### src/rtl/cpu_clk_seq.sv
// CPU clock/reset sequencer: divides hwclk into a square-wave CPU clock with tick enable,
// supports halt/run/fast/single-step modes and produces periodic CPU reset pulses.
module cpu_clk_seq #(
    parameter int unsigned CNT_W      = 32,
    parameter int unsigned RST_LEN    = 1,
    parameter int unsigned RST_PERIOD = 16,
    parameter int unsigned DEB_W      = 16
) (
    input  logic             hwclk,
    input  logic             res,
    input  logic [1:0]       mode,
    input  logic [CNT_W-1:0] div,
    input  logic             step_btn,
    input  logic             rst_req,
    output logic             cpu_clk,
    output logic             cpu_tick,
    output logic             cpu_res,
    output logic [7:0]       tick_cnt
);

    localparam logic [1:0] MODE_HALT = 2'b00;
    localparam logic [1:0] MODE_RUN  = 2'b01;
    localparam logic [1:0] MODE_STEP = 2'b10;
    localparam logic [1:0] MODE_FAST = 2'b11;

    logic             sync1, sync2, deb_level;
    logic [DEB_W-1:0] deb_cnt;
    logic             press_c;

    logic [CNT_W-1:0] cnt, cnt_nx;
    logic [CNT_W-1:0] div_eff_c;
    logic             terminal_c;
    logic             step_busy, busy_nx;
    logic             clk_nx, tick_nx;

    logic [7:0]       seq_nx_c;
    logic             res_nx_c;

    // Button synchroniser and debouncer; a press is the debounced level rising.
    assign press_c = sync2 & ~deb_level & (&deb_cnt);

    always_ff @(posedge hwclk or posedge res) begin
        if (res) begin
            sync1     <= 1'b0;
            sync2     <= 1'b0;
            deb_level <= 1'b0;
            deb_cnt   <= '0;
        end else begin
            sync1 <= step_btn;
            sync2 <= sync1;
            if (sync2 == deb_level) begin
                deb_cnt <= '0;
            end else if (&deb_cnt) begin
                deb_level <= sync2;
                deb_cnt   <= '0;
            end else begin
                deb_cnt <= deb_cnt + DEB_W'(1);
            end
        end
    end

    // Effective half-period; >= lets a shrinking div end the current half-period at once.
    assign div_eff_c  = (mode == MODE_FAST || div == '0) ? CNT_W'(1) : div;
    assign terminal_c = (cnt >= div_eff_c - CNT_W'(1));

    always_comb begin
        cnt_nx  = cnt;
        clk_nx  = cpu_clk;
        tick_nx = 1'b0;
        busy_nx = 1'b0;
        case (mode)
            MODE_RUN, MODE_FAST: begin
                if (terminal_c) begin
                    cnt_nx  = '0;
                    clk_nx  = ~cpu_clk;
                    tick_nx = ~cpu_clk;
                end else begin
                    cnt_nx = cnt + CNT_W'(1);
                end
            end
            MODE_STEP: begin
                busy_nx = step_busy;
                if (cpu_clk) begin
                    if (terminal_c) begin
                        cnt_nx  = '0;
                        clk_nx  = 1'b0;
                        busy_nx = 1'b0;
                    end else begin
                        cnt_nx = cnt + CNT_W'(1);
                    end
                end else begin
                    cnt_nx = '0;
                    if (press_c && !step_busy) begin
                        clk_nx  = 1'b1;
                        tick_nx = 1'b1;
                        busy_nx = 1'b1;
                    end
                end
            end
            default: ;
        endcase
    end

    always_ff @(posedge hwclk or posedge res) begin
        if (res) begin
            cnt       <= '0;
            cpu_clk   <= 1'b0;
            cpu_tick  <= 1'b0;
            step_busy <= 1'b0;
        end else begin
            cnt       <= cnt_nx;
            cpu_clk   <= clk_nx;
            cpu_tick  <= tick_nx;
            step_busy <= busy_nx;
        end
    end

    // Reset-sequence position: wraps at RST_PERIOD, saturates at 255 when non-periodic.
    always_comb begin
        if (RST_PERIOD != 0 && tick_cnt == 8'(RST_PERIOD - 1)) begin
            seq_nx_c = 8'd0;
        end else if (tick_cnt == 8'hFF) begin
            seq_nx_c = 8'hFF;
        end else begin
            seq_nx_c = tick_cnt + 8'd1;
        end
        res_nx_c = (32'(seq_nx_c) < 32'(RST_LEN));
    end

    always_ff @(posedge hwclk or posedge res) begin
        if (res) begin
            tick_cnt <= 8'd0;
            cpu_res  <= 1'b1;
        end else if (rst_req) begin
            tick_cnt <= 8'd0;
            cpu_res  <= 1'b1;
        end else if (cpu_tick) begin
            tick_cnt <= seq_nx_c;
            cpu_res  <= res_nx_c;
        end
    end

endmodule

### config.mk
export PLATFORM = asap7
export DESIGN_NAME = cpu_clk_seq
export DESIGN_NICKNAME = d
export VERILOG_FILES = /design/src/rtl/cpu_clk_seq.sv
export SDC_FILE = /design/constraint.sdc
export NUM_CORES = 1
export LEC_CHECK = 0
export BUFFER_PORTS_ARGS = -buffer_cell BUFx2_ASAP7_75t_R
export CAP_MARGIN = 5
export CELL_PAD_IN_SITES_DETAIL_PLACEMENT = 1
export CELL_PAD_IN_SITES_GLOBAL_PLACEMENT = 2
export CORE_ASPECT_RATIO = 0.75
export CORE_MARGIN = 1.5
export CORE_UTILIZATION = 41
export CORNER = BC
export DETAILED_ROUTE_END_ITERATION = 16
export PLACE_DENSITY = 0.92
export SETUP_SLACK_MARGIN = 10.0
export SYNTH_ARGS = -nofsm -noshare
export SYNTH_HDL_FRONTEND = slang
export SYNTH_SLANG_ARGS = --single-unit
### constraint.sdc
# times in ps, capacitances in fF
create_clock -name hwclk -period 455 [get_ports hwclk]
set_input_delay 91 -clock hwclk [delete_from_list [all_inputs] [get_ports hwclk]]
set_output_delay 91 -clock hwclk [all_outputs]
set_load 2 [all_outputs]
### asap7_excerpts/config.mk
# From asap7/config.mk (excerpt)
# A value set with ?= is a default, which the design's own settings replace.
export DONT_USE_CELLS          = *x1p*_ASAP7* *xp*_ASAP7*
export DONT_USE_CELLS          += SDF* ICG*
export IO_PLACER_H             ?= M4
export IO_PLACER_V             ?= M5
export MIN_ROUTING_LAYER       ?= M2
export MIN_CLK_ROUTING_LAYER   ?= M4
export MAX_ROUTING_LAYER       ?= M7
### asap7_excerpts/tech.lef
# From asap7/lef/asap7_tech_1x_201209.lef (excerpt)
LAYER M1
  TYPE ROUTING ;
  DIRECTION VERTICAL ;
  PITCH 0.036 ;
  WIDTH 0.018 ;
END M1
LAYER M2
  TYPE ROUTING ;
  DIRECTION HORIZONTAL ;
  WIDTH 0.018 ;
  PITCH 0.045 0.036 ;
END M2
LAYER M3
  TYPE ROUTING ;
  DIRECTION VERTICAL ;
  PITCH 0.036 ;
  WIDTH 0.018 ;
END M3
LAYER M4
  TYPE ROUTING ;
  DIRECTION HORIZONTAL ;
  PITCH 0.048 ;
  WIDTH 0.024 ;
END M4
LAYER M5
  TYPE ROUTING ;
  DIRECTION VERTICAL ;
  PITCH 0.048 ;
  WIDTH 0.024 ;
END M5
LAYER M6
  TYPE ROUTING ;
  DIRECTION HORIZONTAL ;
  PITCH 0.064 ;
  WIDTH 0.032 ;
END M6
LAYER M7
  TYPE ROUTING ;
  DIRECTION VERTICAL ;
  PITCH 0.064 ;
  WIDTH 0.032 ;
  TYPE ROUTING ;
  DIRECTION VERTICAL ;
END M7
# From asap7/lef/asap7sc7p5t_28_R_1x_220121a.lef (excerpt)
SITE asap7sc7p5t
  CLASS CORE ;
  SIZE 0.054 BY 0.270 ;
END asap7sc7p5t
### asap7_excerpts/setRC.tcl
# From asap7/setRC.tcl (excerpt)
# kohm/um and fF/um, for estimates until the routed wires are extracted.
set_layer_rc -layer M2 -resistance 4.62311E-02 -capacitance 1.84542E-01
set_layer_rc -layer M3 -resistance 3.63251E-02 -capacitance 1.53955E-01
set_layer_rc -layer M4 -resistance 2.03083E-02 -capacitance 1.89434E-01
set_layer_rc -layer M5 -resistance 1.93005E-02 -capacitance 1.71593E-01
set_layer_rc -layer M6 -resistance 1.18619E-02 -capacitance 1.76146E-01
set_layer_rc -layer M7 -resistance 1.25311E-02 -capacitance 1.47030E-01
set_wire_rc -signal -resistance 3.23151E-02 -capacitance 1.73323E-01
set_wire_rc -clock -resistance 5.13971E-02 -capacitance 1.44549E-01
### asap7_excerpts/cells.lib
/* Excerpt of the cell library that the flow read, with its values unchanged. Cells: for some kinds
   of gate, the type with the most instances after synthesis of run 1. Some cells of the worst setup
   path after layout of run 1 are included. Delay tables are given for some arcs of that path, cut
   to the rows and columns near its slews and loads. Where several tables fit an arc's edges, the
   slowest sets its delay; tables that set no delay on this path are left out. Further tables are
   examples, with their first few index points only. Units and nominal conditions, the same in each
   file, are given once. Other cells, attributes and tables are omitted. */
/* asap7/lib/NLDM/asap7sc7p5t_INVBUF_RVT_FF_nldm_220122.lib.gz */
library (asap7sc7p5t_INVBUF_RVT_FF_nldm_211120) {
  delay_model : table_lookup;
  capacitive_load_unit (1,ff);
  leakage_power_unit : "1pW";
  time_unit : "1ps";
  voltage_unit : "1V";
  nom_temperature : 0;
  nom_voltage : 0.77;
  operating_conditions (PVT_0P77V_0C) {
    process : 1;
    temperature : 0;
    voltage : 0.77;
  }
  cell (INVx1_ASAP7_75t_R) {
    area : 0.04374;
    leakage_power () {
      value : 32.6162;
    }
    pin (Y) {
      direction : output;
      function : "!A";
    }
    pin (A) {
      direction : input;
      capacitance : 0.683716;
    }
  }
}
/* asap7/lib/NLDM/asap7sc7p5t_OA_RVT_FF_nldm_211120.lib.gz */
library (asap7sc7p5t_OA_RVT_FF_nldm_211120) {
  lu_table_template (delay_template_7x7_x1) {
    variable_1 : input_net_transition;
    variable_2 : total_output_net_capacitance;
  }
  power_lut_template (power_template_7x7_x1) {
    variable_1 : input_transition_time;
    variable_2 : total_output_net_capacitance;
  }
  cell (OA21x2_ASAP7_75t_R) {
    area : 0.10206;
    leakage_power () {
      value : 118.393;
    }
    pin (Y) {
      direction : output;
      function : "(A1 * B) + (A2 * B)";
      timing () {
        related_pin : "B";
        timing_sense : positive_unate;
        timing_type : combinational;
        when : "(A1 * !A2)";
        cell_rise (delay_template_7x7_x1) {
          index_1 ("5, 10");
          index_2 ("1.44, 2.88, 5.76");
          values ( \
            "16.2206, 18.7715, 23.1502", \
            "17.1387, 19.688, 24.067" \
          );
        }
      }
      internal_power () {
        related_pin : "B";
        when : "(!A1 * A2)";
        rise_power (power_template_7x7_x1) {
          index_1 ("5, 10");
          index_2 ("1.44, 2.88");
          values ( \
            "0.2211, 0.231332", \
            "0.215092, 0.224645" \
          );
        }
      }
    }
    pin (A1) {
      direction : input;
      capacitance : 0.618357;
    }
    pin (A2) {
      direction : input;
      capacitance : 0.64849;
    }
    pin (B) {
      direction : input;
      capacitance : 0.636321;
    }
  }
}
/* asap7/lib/NLDM/asap7sc7p5t_SIMPLE_RVT_FF_nldm_211120.lib.gz */
library (asap7sc7p5t_SIMPLE_RVT_FF_nldm_250407) {
  lu_table_template (delay_template_7x7) {
    variable_1 : input_net_transition;
    variable_2 : total_output_net_capacitance;
  }
  cell (NOR2x1_ASAP7_75t_R) {
    area : 0.08748;
    pin (Y) {
      direction : output;
      function : "(!A * !B)";
      timing () {
        related_pin : "B";
        timing_sense : negative_unate;
        timing_type : combinational;
        cell_rise (delay_template_7x7) {
          index_1 ("20, 40");
          index_2 ("0.72, 1.44");
          values ( \
            "9.11875, 11.9025", \
            "11.4874, 15.1058" \
          );
        }
      }
    }
    pin (A) {
      direction : input;
      capacitance : 1.08944;
    }
    pin (B) {
      direction : input;
      capacitance : 1.10419;
    }
  }
  cell (OR3x1_ASAP7_75t_R) {
    area : 0.08748;
    cell_leakage_power : 72.8067;
    leakage_power () {
      value : 72.8067;
    }
    pin (Y) {
      direction : output;
      function : "(A) + (B) + (C)";
    }
    pin (A) {
      direction : input;
      capacitance : 0.653695;
    }
    pin (B) {
      direction : input;
      capacitance : 0.613187;
    }
    pin (C) {
      direction : input;
      capacitance : 0.646268;
    }
  }
  cell (OR5x1_ASAP7_75t_R) {
    area : 0.11664;
    pin (Y) {
      direction : output;
      function : "(A) + (B) + (C) + (D) + (E)";
      timing () {
        related_pin : "E";
        timing_sense : positive_unate;
        timing_type : combinational;
        cell_fall (delay_template_7x7) {
          index_1 ("10, 20");
          index_2 ("1.44, 2.88, 5.76");
          values ( \
            "35.5111, 40.6736, 49.1681", \
            "36.968, 42.1233, 50.6051" \
          );
        }
      }
    }
    pin (A) {
      direction : input;
      capacitance : 0.56734;
    }
    pin (B) {
      direction : input;
      capacitance : 0.522478;
    }
    pin (C) {
      direction : input;
      capacitance : 0.520474;
    }
    pin (D) {
      direction : input;
      capacitance : 0.52088;
    }
    pin (E) {
      direction : input;
      capacitance : 0.561649;
    }
  }
  cell (XNOR2x2_ASAP7_75t_R) {
    area : 0.16038;
    pin (Y) {
      direction : output;
      function : "(A * B) + (!A * !B)";
      timing () {
        related_pin : "B";
        timing_sense : non_unate;
        timing_type : combinational;
        cell_rise (delay_template_7x7) {
          index_1 ("5, 10, 20");
          index_2 ("1.44, 2.88");
          values ( \
            "20.2804, 22.5535", \
            "21.748, 24.0141", \
            "24.3823, 26.647" \
          );
        }
      }
    }
    pin (A) {
      direction : input;
      capacitance : 1.08224;
    }
    pin (B) {
      direction : input;
      capacitance : 1.01434;
    }
  }
}
/* asap7/lib/NLDM/asap7sc7p5t_SEQ_RVT_FF_nldm_220123.lib */
library (asap7sc7p5t_SEQ_RVT_FF_nldm_220123) {
  lu_table_template (delay_template_7x7) {
    variable_1 : input_net_transition;
    variable_2 : total_output_net_capacitance;
  }
  power_lut_template (passive_power_template_7x1) {
    variable_1 : input_transition_time;
  }
  cell (DFFASRHQNx1_ASAP7_75t_R) {
    area : 0.37908;
    leakage_power () {
      value : 190.671;
    }
    pin (QN) {
      direction : output;
      function : "IQN";
      timing () {
        related_pin : "CLK";
        timing_sense : non_unate;
        timing_type : rising_edge;
        cell_fall (delay_template_7x7) {
          index_1 ("10, 20, 40");
          index_2 ("5.76, 11.52, 23.04");
          values ( \
            "57.9249, 73.4601, 101.169", \
            "60.73, 76.2625, 103.966", \
            "64.8754, 80.4174, 108.155" \
          );
        }
      }
    }
    pin (CLK) {
      direction : input;
      capacitance : 0.503152;
      internal_power () {
        when : "(!D * !RESETN * !SETN * !QN)";
        rise_power (passive_power_template_7x1) {
          index_1 ("5, 10");
          values ( \
            "0.3345, 0.32966" \
          );
        }
      }
    }
    pin (D) {
      direction : input;
      capacitance : 0.623429;
    }
    pin (RESETN) {
      direction : input;
      capacitance : 0.802909;
    }
    pin (SETN) {
      direction : input;
      capacitance : 1.16446;
    }
    ff (IQN,IQNN) {
      clear : "!SETN";
      clocked_on : "CLK";
      next_state : "!D";
      preset : "!RESETN";
    }
  }
}
# Word-level counts from Yosys, hierarchy flattened
# Cells that the tools add are included.
# Widths: inputs -> output; s select.
[classes]
n_mux = 24
reduce_logical = 11
addsub = 4
bitwise = 5
eq_ne = 9
n_lt_le_gt_ge = 2
[op_table]
columns = ["cell", "count"]
rows = [
  ["$mux 32", 3],
  ["$pmux 32 s2", 1],
  ["$add 32x1->32 const B", 1],
  ["$ge 32x32->1", 1],
  ["$logic_not 32->1", 1],
  ["$mux 16", 2],
  ["$mux 8", 4],
  ["$sub 32x1->32 const B", 1],
  ["$reduce_and 17->1", 1],
  ["$add 16x1->16 const B", 1],
  ["$reduce_and 16->1", 1],
  ["$mux 1", 12],
  ["$add 8x1->8 const B", 1],
  ["$eq 8x4->1 const B", 1],
  ["$eq 8x8->1 const B", 1],
  ["$lt 8x1->1 const B", 1],
  ["$ne 3x3->1 const B", 2],
  ["$eq 2x2->1 const B", 2],
  ["$pmux 1 s2", 2],
  ["$reduce_and 2->1", 2],
  ["$reduce_bool 2->1", 2],
  ["$not 1->1", 3],
  ["$and 1x1->1", 2],
  ["$eq 2x1->1 const B", 1],
  ["6 further kinds", 6],
]
[totals]
reg_bits = 63
out_inout_bits = 11
in_bits = 38
word_cells = 65

# Logic depth before layout (Yosys ltp)
# Gate-level depths: netlist of run 1.
[logic_depth]
word_depth = 8
mapped_depth = 16
ltp_nobuf = 11

# Least setup slack after synthesis of run 1
# OpenSTA, ideal clock, no wires.
[synth_path]
kind = "input port to flip-flop"
startpoint = "input mode[0]"
endpoint = "register cnt[31]"
required_time_ps = 440.3
n_path_buf = 1
setup_ps = 14.7
cell_stages = 12
arrival_ps = 418.0
setup_slack_ps = 22.3
cell_sequence = "NOR2x1 OR5x1 OR5x1 OR5x1 BUFx3 OR4x1 OR4x1 OR2x2 OR3x1 NOR2x1 XNOR2x2 OA21x2"
[synth_between]
elab_chain_cells = 8
elab_cells_between_ends = 12
cone_classes = "add/sub: 1; order compare: 1; eq/ne: 3; mux: 4; reduce/logical: 3"
[synth_rtl]
columns = ["item", "line", "text"]
rows = [
  ["start: declaration", "11", "input logic [1:0] mode,"],
  ["$eq 2x2->1", "63, 71", ""],
  ["$logic_or 1x1->1", "63", "assign div_eff_c = (mode == MODE_FAST || div == '0) ? CNT_W'(1) : div;"],
  ["$mux 32", "63", ""],
  ["$sub 32x1->32", "64", "assign terminal_c = (cnt >= div_eff_c - CNT_W'(1));"],
  ["$ge 32x32->1", "64", ""],
  ["$mux 32", "73, 84", ""],
  ["$mux 32", "83", "if (cpu_clk) begin"],
  ["$pmux 32 s2", "71", "case (mode)"],
  ["end signal: assignment", "111", "cnt <= cnt_nx;"],
  ["end: declaration", "30", "logic [CNT_W-1:0] cnt, cnt_nx;"],
]
# Parallel ways exist; a longest one is shown, timed or not.
# A chain may end at the register's enable or synchronous reset.

# Worst setup path in the final report of run 1
[layout_path]
startpoint = "register cnt[2]"
endpoint = "register cnt[31]"
[layout_between]
elab_chain_cells = 4
elab_cells_between_ends = 5
cone_classes = "add/sub: 1; order compare: 1; mux: 3"
[layout_rtl]
columns = ["item", "line"]
rows = [
  ["$add 32x1->32 / $ge 32x32->1 (equally long branches)", "78, 89, 64"],
  ["$mux 32 (*)", "73, 84"],
  ["$mux 32", "83"],
  ["$pmux 32 s2 (*)", "71"],
]
# Every way passes the cells marked *; elsewhere a longest branch is shown, timed or not.

# The excerpt's cells in the synthesized netlist of run 1
[synth_cells_by_type]
columns = ["cell", "count", "area_um2"]
rows = [
  ["DFFASRHQNx1", 63, 23.882],
  ["INVx1", 43, 1.881],
  ["OA21x2", 38, 3.878],
  ["OR3x1", 38, 3.324],
  ["NOR2x1", 29, 2.537],
  ["XNOR2x2", 23, 3.689],
  ["OR5x1", 8, 0.933],
  ["types not in the excerpt (35)", 332, 37.106],
  ["all cells", 574, 77.230],
]

# Cell delays on the worst setup path of the routed design of run 1
# Extracted parasitics: loads include the wires, and delays are computed at the effective capacitance, not at the whole load.
[layout_launch]
kind = "flip-flop to flip-flop"
launch_clk_at_ps = 46.2
[layout_arcs]
columns = ["cell", "pins", "edge_in_out", "wire_delay_in_ps", "in_slew_ps", "load_cap_fF", "cell_delay_ps"]
rows = [
  ["DFFASRHQNx1", "CLK to QN", "rise to fall", 0.0, 16.0, 5.89, 59.4],
  ["OR2x2", "A to Y", "fall to fall", 1.0, 42.8, 2.70, 26.0],
  ["OR5x1", "E to Y", "fall to fall", 0.2, 12.0, 5.61, 48.6],
  ["OR5x1", "D to Y", "fall to fall", 0.9, 37.6, 1.65, 40.0],
  ["OR5x1", "E to Y", "fall to fall", 0.1, 17.0, 2.55, 40.4],
  ["OR4x1", "D to Y", "fall to fall", 0.5, 22.0, 1.50, 31.1],
  ["OR4x1", "D to Y", "fall to fall", 0.1, 14.7, 2.49, 33.2],
  ["OR2x2", "B to Y", "fall to fall", 0.3, 20.1, 3.82, 24.2],
  ["OR3x1", "C to Y", "fall to fall", 0.5, 15.3, 3.04, 28.6],
  ["NOR2x1", "B to Y", "fall to rise", 0.4, 21.0, 1.10, 10.7],
  ["XNOR2x2", "B to Y", "rise to rise", 0.1, 14.3, 1.03, 22.2],
  ["OA21x2", "B to Y", "rise to rise", 0.1, 7.9, 0.80, 15.6],
]
[layout_capture]
arrival_ps = 430.2
required_time_ps = 487.5
setup_slack_ps = 57.3

==> impl_metrics.env, run 1 <==
export IMPL_maxSlewHeadroom=0.341
export IMPL_ys_warn_count=1
export IMPL_rsz0062_at_grt="false"
export IMPL_rrSetupSlack_ps=57
export IMPL_p_total_uw=608
export IMPL_h_tree_depth=3
export IMPL_drt_wl_total_um=1820
export IMPL_slowest_stage="DFFASRHQNx1"
export IMPL_drt_initial_drc_count=129
export IMPL_final_max_slew_viol_count=0
export IMPL_worstReg2RegStart="cnt[2]$_DFFE_PP0P_"
export IMPL_drc=0
export IMPL_cts_tree="built"
export IMPL_antennaDiodeCount=0
export IMPL_ir_worst_vdd_v=0.00220
export IMPL_fin_cells=799
export IMPL_ios=49
export IMPL_synth_ff_latch_count=63
export IMPL_area_delta_synth_final_pct=15.1
export IMPL_required_ps=488
export IMPL_ff2ff_path_depth=11
export IMPL_place_ws_ps=22.6
export IMPL_path_max_fanout=7
export IMPL_cpPeakStageDelay_ps=59
export IMPL_cap_violations=0
export IMPL_crit_path_cell_trace="OR2x2 -> OR5x1 -> OR5x1 -> OR5x1 -> OR4x1 -> OR4x1 -> OR2x2 -> OR3x1 -> NOR2x1 -> XNOR2x2 -> OA21x2"
export IMPL_synth_cell_types=42
export IMPL_post_cts_resized=0
export IMPL_numCtsBuffers=9
export IMPL_ys_flop_type="DFFASRHQNx1"
export IMPL_postCtsHoldBufs=0
export IMPL_period_share=0.874
export IMPL_die_h_um=14.9
export IMPL_clk_latency_ps=47
export IMPL_run_status="completed"
export IMPL_grt_pass1_vias=5698
export IMPL_startpoint_type="flop"
export IMPL_firstDrtPassIters=4
export IMPL_fmax_mhz=2510
export IMPL_clockBufferDepth=2
export IMPL_cts_sinks=63
export IMPL_min_period_ps=398
export IMPL_async_reset_ff_frac=1.00
export IMPL_synth_area_per_cell_um2=0.135
export IMPL_grt_max_degree=64
export IMPL_wl_per_cell_um=2.28
export IMPL_start_util=0.420
export IMPL_syn_area_um2=77.2
export IMPL_die_x_um=18.8
export IMPL_dp_cells=783
export IMPL_io_buffers=48
export IMPL_viasPerCell=7.61
export IMPL_final_layout_size_suffix_gt1_frac=0.410
export IMPL_hold_path_startpoint="sync1$_DFF_PP0_"
export IMPL_setup_ws_ps=57.3
export IMPL_crit_arrival_ps=430
export IMPL_setup_viol=0
export IMPL_tightest_slew_ps=211
export IMPL_dieArea_um2=281
export IMPL_dpl_hpwl_um=1440
export IMPL_hold_path_depth=1
export IMPL_rows=43
export IMPL_grt_pass1_wl_um=2910
export IMPL_crit_family="simple AND/OR/NAND/NOR gates"
export IMPL_cts_clk_slew_worst_paths_ps=16
export IMPL_tns_ps=0
export IMPL_hp_class="reg2reg"
export IMPL_fin_nets=746
export IMPL_utilization=0.484
export IMPL_end_kind="flop"
export IMPL_finalHoldViolCount=0
export IMPL_coreArea_um2=184
export IMPL_powerDensity_nw_per_um2=6840
export IMPL_path_depth=11
export IMPL_overflow=0
export IMPL_dr_total_vias=6078
export IMPL_crit_buf_inv=0
export IMPL_worst_hold_path_endpoint="sync2$_DFF_PP0_"
export IMPL_rr_endpoint="cnt[31]$_DFFE_PP0P_"
export IMPL_drtAntennaViolNets=0
export IMPL_gp_congestion=0.560
export IMPL_finClkSkew_ps=3.23
export IMPL_crit_type="reg2reg"
export IMPL_synth_seq_area_share=0.309
export IMPL_grt_use_total=0.0772
export IMPL_syn_inst=574
export IMPL_postCtsSetupRepairBufs=0
export IMPL_clockRootBuffer="BUFx4"
export IMPL_leakagePower_uw=0.0500
export IMPL_crit_top_cell="OR5x1"
export IMPL_fillerInstances=1246
==> report_power, final <==
| part | switching, uW | internal (uW) | leakage, uW |
|---|---|---|---|
| Combinational | 108 | 123 | 0.0419 |
| Clock | 77.7 | 105 | 0.00163 |
| Sequential | 35.1 | 159 | 0.00652 |
==> cell usage after synthesis, drive strengths merged, types with 21 or more instances <==
| cell | instances | area (um2) |
|---|---|---|
| DFFASRHQN | 63 | 23.9 |
| OR3 | 44 | 3.97 |
| INV | 43 | 1.88 |
| OA21 | 38 | 3.88 |
| NAND2 | 36 | 3.15 |
| OA211 | 34 | 3.97 |
| NOR2 | 30 | 2.68 |
| OR2 | 28 | 2.45 |
| AND2 | 27 | 2.36 |
| OAI21 | 26 | 3.03 |
| XNOR2 | 26 | 4.21 |
| OR4 | 24 | 2.46 |
| AND3 | 22 | 1.92 |
| BUF | 21 | 2.22 |
==> registers in the layout, summed over array words and instances, names as in the netlist <==
| name | count |
|---|---|
| step_busy | 1 |
| cpu_res | 1 |
| cpu_tick | 1 |
| cpu_clk | 1 |
| cnt | 32 |
| sync2 | 1 |
| deb_level | 1 |
| deb_cnt | 16 |
| sync1 | 1 |
| tick_cnt | 8 |
==> through the flow <==
step / hold WS (ps) / instance area [um2]
global route: 32.2 / 88.9
CTS: 31.5 / 88.9
global placement: 31.0 / 86.9
finish: 31.3 / 88.9
detailed placement: 31.3 / 86.9
floorplan: 30.8 / 79.9
==> worst reg2reg max path, stage delays in order, from the launching register on <==
cell	delay [ps]
DFFASRHQNx1	59
OR2x2	27
OR5x1	49
OR5x1	41
OR5x1	40
OR4x1	32
OR4x1	33
OR2x2	24
OR3x1	29
NOR2x1	11
XNOR2x2	22
OA21x2	16
==> layer usage <==
layer | up-vias | wire length (um) | GRT usage
M4 | 40 | 150 | 0.0241
M7 | - | 0 | 0
M5 | 0 | 40 | 0.0125
M3 | 292 | 878 | 0.150
M2 | 3468 | 753 | 0.188
M6 | 0 | 0 | 0
M1 | 2278 | - | -
==> cells by family (layout without fill, tap and decap cells) <==
| group | Yosys count | after routing | synth area share |
|---|---|---|---|
| AO/OA/AOI/OAI | 160 | 160 | 0.253 |
| buffers and inverters | 64 | 141 | 0.0530 |
| other | 1 | 63 | 0.000566 |
| AND/OR/NAND/NOR | 240 | 240 | 0.290 |
| XOR/XNOR | 42 | 42 | 0.0878 |
| flip-flops | 63 | 63 | 0.309 |
| adder cells (fa/ha/maj) | 4 | 4 | 0.00680 |
==> worst max path at each step <==
stage,startpoint,end,slack [ps]
4_1_cts,cnt[2]$_DFFE_PP0P_,cnt[31]$_DFFE_PP0P_,58
3_3_place_gp,mode[0],cnt[31]$_DFFE_PP0P_,26
5_1_grt,cnt[2]$_DFFE_PP0P_,cnt[31]$_DFFE_PP0P_,49
2_1_floorplan,mode[0],cnt[31]$_DFFE_PP0P_,22
3_5_place_dp,div[2],cnt[25]$_DFFE_PP0P_,23
6_report,cnt[2]$_DFFE_PP0P_,cnt[31]$_DFFE_PP0P_,57
==> cell usage in the layout, fill, tap and decap left out, drive strengths merged <==
master / synthesis / final
BUF: 21 / 97
DFFASRHQN: 63 / 63
TIEHI: 1 / 63
INV: 43 / 44
OR3: 44 / 44
OA21: 38 / 38
NAND2: 36 / 36
OA211: 34 / 34
NOR2: 30 / 30
OR2: 28 / 28
AND2: 27 / 27
OAI21: 26 / 26
XNOR2: 26 / 26
OR4: 24 / 24
AND3: 22 / 22
XOR2: 16 / 16
AND4: 14 / 14
AOI21: 13 / 13
AO21: 13 / 13
OR5: 8 / 8
AO22: 6 / 6
AO31: 6 / 6
OA22: 5 / 5
NOR3: 4 / 4
OA31: 4 / 4
AO32: 4 / 4
MAJ: 4 / 4
AOI22: 4 / 4
AO221: 2 / 2
AOI211: 2 / 2
AND5: 2 / 2
OAI22: 2 / 2
NAND3: 1 / 1
AOI221: 1 / 1
==> final cells by class <==
type                            count  area (um2)  area share
Multi-Input combinational cell    446        49.2       0.553
Sequential cell                    63        23.9       0.269
Timing Repair Buffer               82        6.65      0.0748
Tie cell                           63        2.76      0.0310
Tap cell                           86        2.51      0.0282
Clock buffer                       15        1.92      0.0216
Inverter                           43        1.90      0.0213
Clock inverter                      1      0.0875    0.000984
Note: power is estimated with default switching activity, not from simulation.
==> inputs of run 2 (changes only) <==
==> constraint.sdc (replaced) <==
# times in ps, capacitances in fF
create_clock -name hwclk -period 455 [get_ports hwclk]
set_input_delay 22.75 -clock hwclk [delete_from_list [all_inputs] [get_ports hwclk]]
set_output_delay 22.75 -clock hwclk [all_outputs]
set_load 2 [all_outputs]
==> run 2 against run 1 <==
Net effect: worst setup slack worse by 7.7 ps; largest cell class unchanged; count of clock-buffer cells in the layout down 1; combinational power down 5%; register-to-register slack lost 8 ps; highest routed layer unchanged; first-iteration DRC count down 3.1%; die area stayed put; design area decreased by 2.8%.
==> impl_metrics.env, run 2 (same netlist as run 1, synthesis figures left out) <==
export IMPL_ios=49
export IMPL_area_delta_synth_final_pct=11.9
export IMPL_cts_tree="built"
export IMPL_fillerInstances=1214
export IMPL_ir_worst_vdd_v=0.00248
export IMPL_place_ws_ps=38.1
export IMPL_tns_ps=0
export IMPL_startpoint_type="flop"
export IMPL_crit_arrival_ps=438
export IMPL_die_h_um=14.9
export IMPL_fmax_mhz=2470
export IMPL_final_layout_size_suffix_gt1_frac=0.388
export IMPL_crit_top_cell="OR5x1"
export IMPL_end_kind="flop"
export IMPL_slowest_stage="DFFASRHQNx1"
export IMPL_tightest_slew_ps=205
export IMPL_powerDensity_nw_per_um2=6650
export IMPL_crit_type="reg2reg"
export IMPL_cpPeakStageDelay_ps=59
export IMPL_clk_latency_ps=46
export IMPL_setup_viol=0
export IMPL_drt_initial_drc_count=125
export IMPL_drt_wl_total_um=1720
export IMPL_numCtsBuffers=9
export IMPL_run_status="completed"
export IMPL_final_cell_mix="DFFASRHQNx1 (63), TIEHIx1 (63), BUFx2 (54), INVx1 (42)"
export IMPL_fin_nets=723
export IMPL_h_tree_depth=3
export IMPL_start_util=0.420
export IMPL_dieArea_um2=281
export IMPL_largest_register_ffs=32
export IMPL_drtAntennaViolNets=0
export IMPL_clockRootBuffer="BUFx4"
export IMPL_min_period_ps=405
export IMPL_rsz0062_at_grt="false"
export IMPL_path_max_fanout=7
export IMPL_top_regs="cnt: 32 flops, deb_cnt: 16 flops, tick_cnt: 8 flops"
export IMPL_viasPerCell=7.69
export IMPL_required_ps=488
export IMPL_wl_m2_um=731
export IMPL_io_buffers=48
export IMPL_gp_congestion=0.612
export IMPL_grt_max_degree=64
export IMPL_firstDrtPassIters=2
export IMPL_wl_m4_um=133
export IMPL_antennaDiodeCount=0
export IMPL_top_register="cnt"
export IMPL_grt_pass1_vias=5640
export IMPL_dr_total_vias=5950
export IMPL_setup_ws_ps=49.6
export IMPL_cap_violations=0
export IMPL_overflow=0
export IMPL_cts_sinks=63
export IMPL_period_share=0.891
export IMPL_coreArea_um2=184
export IMPL_grt_use_total=0.0728
export IMPL_crit_path_cell_trace="OR2x2 -> OR5x1 -> OR5x1 -> OR5x1 -> OR4x1 -> OR4x1 -> OR2x2 -> OR3x1 -> NOR2x1 -> XNOR2x2 -> OA21x2"
export IMPL_wl_per_cell_um=2.22
export IMPL_leakagePower_uw=0.0470
export IMPL_cts_clk_slew_worst_paths_ps=16
export IMPL_clockBufferDepth=2
export IMPL_die_x_um=18.8
export IMPL_wl_m3_um=796
export IMPL_postCtsSetupRepairBufs=0
export IMPL_rows=43
export IMPL_dpl_hpwl_um=1330
export IMPL_maxSlewHeadroom=0.360
export IMPL_finalHoldViolCount=0
export IMPL_finClkSkew_ps=3.50
export IMPL_grt_pass1_wl_um=2780
export IMPL_drc=0
export IMPL_hp_class="in2reg"
export IMPL_final_max_slew_viol_count=0
## run 2: cell types whose count changed in the layout (fill, tap and decap cells not counted)
cell,change
BUFx12,-1
BUFx3,-26
BUFx2,+5
INVx4,-1
BUFx6f,-2
## run 2: final timing paths
kind,start,end,slack [ps],depth (start not counted)
setup / recovery,cnt[2]$_DFFE_PP0P_,cnt[31]$_DFFE_PP0P_,50,11
hold / removal,mode[1],cnt[1]$_DFFE_PP0P_,6,3
setup reg to reg,cnt[2]$_DFFE_PP0P_,cnt[31]$_DFFE_PP0P_,50,11
hold reg to reg,sync1$_DFF_PP0_,sync2$_DFF_PP0_,31,1
max in group asynchronous,res,cpu_res$_DFFE_PP1P_,363,2
min in group asynchronous,res,tick_cnt[0]$_DFFE_PP0P_,26,2
## run 2: metal layers
metal	global-route usage	part of all wire
M7	0	0
M6	0	0
M5	0.0183	0.031
M4	0.0219	0.078
M3	0.137	0.46
M2	0.178	0.43
## run 2: worst max-delay path, delay by kind of cell, from the launching register on
kind / cells / cell delay (ps)
AOI/OAI and AO/OA: 1 / 16
and+or+nand+nor: 9 / 291
xor gates and xnor gates: 1 / 22
DFF: 1 / 59
## run 2: area by class of cell
type | count | area [um2] | area share
Multi-Input combinational cell | 446 | 49.2 | 0.570
Tap cell | 86 | 2.51 | 0.0290
Clock buffer | 14 | 1.69 | 0.0196
Timing Repair Buffer | 59 | 4.45 | 0.0515
Tie cell | 63 | 2.76 | 0.0319
Sequential cell | 63 | 23.9 | 0.276
Inverter | 43 | 1.90 | 0.0219
## run 2: what timing repair did
action                                 4_1_cts  5_1_grt
gates resized for setup                      0        0
endpoints found under the hold margin        5        0
hold buffers                                 5        0
## run 2: report_power, final
group / leakage, uW / switching (uW) / internal, uW
clock network: 0.00134 / 71.4 / 89.1
logic: 0.0392 / 105 / 116
registers: 0.00652 / 34.4 / 159
total: 0.0470 / 210 / 364
## run 2: stage by stage
step	hold WS (ps)	instances	area, um2	power (uW)	util
floorplan	12.8	636	79.9	396	-
global placement	23.9	755	84.3	412	0.459
detailed placement	24.0	755	84.3	416	0.459
CTS	3.81	774	86.4	576	0.470
global route	2.82	774	86.4	596	0.470
finish	5.88	774	86.4	575	0.470
==> inputs of run 3 (changes only) <==
- PLACE_DENSITY: 0.92 -> 0.88
==> run 3 against run 2 <==
Net effect: sequential share of layout area fell by 0.084 points; count of clock-buffer cells in the layout did not move; non-clock buffer count fell by 1; global-route usage fell by 0.11 points; total power rose by 4.3%; worst setup slack got worse by 15 ps.
==> impl_metrics.env, run 3 (same netlist as run 1, synthesis figures left out) <==
export IMPL_run_status="completed"
export IMPL_drtAntennaViolNets=0
export IMPL_required_ps=487
export IMPL_design_area_um2=86.6
export IMPL_cap_violations=0
export IMPL_die_x_um=18.8
export IMPL_clockBufferDepth=2
export IMPL_leakagePower_uw=0.0473
export IMPL_h_tree_depth=3
export IMPL_dr_total_vias=5839
export IMPL_firstDrtPassIters=4
export IMPL_p_total_uw=599
export IMPL_area_delta_synth_final_pct=12.2
export IMPL_multi_input_area_um2=49.2
export IMPL_grt_pass1_wl_um=2740
export IMPL_ff2ff_path_depth=11
export IMPL_drt_initial_drc_count=167
export IMPL_worst_hold_path_endpoint="cnt[1]$_DFFE_PP0P_"
export IMPL_finClkSkew_ps=3.43
export IMPL_start_util=0.420
export IMPL_placed_cell_area_um2=84.2
export IMPL_crit_family="simple AND/OR/NAND/NOR gates"
export IMPL_cts_tree="built"
export IMPL_worstReg2RegStart="cnt[2]$_DFFE_PP0P_"
export IMPL_grt_max_degree=64
export IMPL_coreArea_um2=184
export IMPL_powerDensity_nw_per_um2=6920
export IMPL_setup_viol=0
export IMPL_slowest_stage="DFFASRHQNx1"
export IMPL_min_period_ps=421
export IMPL_startpoint_type="flop"
export IMPL_gp_congestion=0.574
export IMPL_top_regs="cnt: 32 flops, deb_cnt: 16 flops, tick_cnt: 8 flops"
export IMPL_tightest_slew_ps=215
export IMPL_ios=49
export IMPL_end_kind="flop"
export IMPL_grt_use_total=0.0717
export IMPL_io_buffers=48
export IMPL_intPower_uw=387
export IMPL_combPwrFrac=0.366
export IMPL_fmax_mhz=2380
export IMPL_final_layout_size_suffix_gt1_frac=0.388
export IMPL_cts_sinks=63
export IMPL_pwr_share_seq=0.323
export IMPL_rr_endpoint="cnt[31]$_DFFE_PP0P_"
export IMPL_numCtsBuffers=9
export IMPL_maxSlewHeadroom=0.329
export IMPL_fin_nets=722
export IMPL_drt_wl_total_um=1690
export IMPL_antennaDiodeCount=0
export IMPL_grt_pass1_vias=5609
export IMPL_tns_ps=0
export IMPL_setup_ws_ps=34.2
export IMPL_crit_top_cell="OR5x1"
export IMPL_final_cell_mix="DFFASRHQNx1 (63), TIEHIx1 (63), BUFx2 (53), INVx1 (42)"
export IMPL_cpPeakStageDelay_ps=59
export IMPL_rsz0062_at_grt="false"
export IMPL_hp_class="in2reg"
export IMPL_cts_clk_slew_worst_paths_ps=16
export IMPL_fillerInstances=1247
export IMPL_crit_path_cell_trace="OR2x2 -> OR5x1 -> OR5x1 -> OR5x1 -> OR4x1 -> OR4x1 -> OR2x2 -> OR3x1 -> NOR2x1 -> XNOR2x2 -> OA21x2"
export IMPL_regArea_um2=23.9
export IMPL_wl_per_cell_um=2.19
export IMPL_drc=0
export IMPL_finalHoldViolCount=0
export IMPL_clk_latency_ps=47
export IMPL_ir_worst_vdd_v=0.00217
export IMPL_switching_power_uw=213
export IMPL_rrSetupSlack_ps=34
export IMPL_path_max_fanout=7
export IMPL_crit_buf_inv=0
export IMPL_crit_type="reg2reg"
export IMPL_hold_path_depth=3
export IMPL_pwr_share_clk=0.311
export IMPL_largest_register_ffs=32
export IMPL_dpl_hpwl_um=1330
export IMPL_viasPerCell=7.54
export IMPL_place_ws_ps=38.4
export IMPL_rows=43
export IMPL_final_max_slew_viol_count=0
export IMPL_utilization=0.472
export IMPL_top_register="cnt"
export IMPL_crit_arrival_ps=453
export IMPL_die_h_um=14.9
export IMPL_period_share=0.925
export IMPL_hold_path_startpoint="mode[1]"
export IMPL_dieArea_um2=281
export IMPL_p_sw_frac=0.355
export IMPL_overflow=0
export IMPL_clockRootBuffer="BUFx4"
[run 3: cell count changes in the layout (fill, tap and decap cells not counted)]
cell / previous run / this run
BUFx12: 0 / 3
BUFx8: 4 / 2
BUFx2: 54 / 53
BUFx3: 5 / 4
INVx3: 0 / 1
[run 3: how the worst max path moves through the flow]
stage | slack (ps) | endpoint | depth (start not counted) | from
floorplan | 52 | cnt[31]$_DFFE_PP0P_ | 12 | cnt[2]$_DFFE_PP0P_
global placement | 42 | cnt[20]$_DFFE_PP0P_ | 13 | div[16]
detailed placement | 38 | cnt[20]$_DFFE_PP0P_ | 13 | div[16]
CTS | 35 | cnt[31]$_DFFE_PP0P_ | 11 | cnt[2]$_DFFE_PP0P_
global route | 23 | cnt[31]$_DFFE_PP0P_ | 11 | cnt[2]$_DFFE_PP0P_
finish | 34 | cnt[31]$_DFFE_PP0P_ | 11 | cnt[2]$_DFFE_PP0P_
[run 3: power groups by stage]
| stage | clock (uW) | combinational, uW | sequential, uW |
|---|---|---|---|
| floorplan | 0 | 213 | 182 |
| global placement | 0 | 215 | 197 |
| detailed placement | 0 | 217 | 198 |
| CTS | 188 | 219 | 194 |
| global route | 195 | 230 | 196 |
| finish | 187 | 219 | 194 |
[run 3: layout make-up]
cell class	instances	share of cell area
Timing Repair Buffer	58	0.0503
Multi-Input combinational cell	446	0.568
Sequential cell	63	0.276
Inverter	43	0.0219
Clock inverter	1	0.000841
Tap cell	86	0.0289
Clock buffer	14	0.0227
Tie cell	63	0.0318
[run 3: routing by layer]
layer	part of all wire	vias to the layer above	GRT usage	routed length [um]
M6	0	0	0	0
M4	0.069	46	0.0239	116
M5	0.025	0	0.0139	43
M2	0.43	3330	0.174	721
M3	0.48	234	0.137	812
M1	-	2229	-	-
M7	0	-	0	0
[run 3: through the flow]
stage	cells	hold WS, ps
after floorplan	636	12.8
after global placement	754	23.9
after detailed placement	754	24.0
after CTS	774	5.57
after global routing	774	5.64
final	774	6.41
[run 3: worst min-delay path, stage by stage]
cell and delay [ps]:
BUFx2 15, OR2x2 20, OAI22x1 7
[run 3: what timing repair did]
item,CTS,global route
hold endpoints to repair,5,0
hold buffers,5,0
resized for setup,0,0
setup buffers,0,0
setup endpoints to repair,0,0
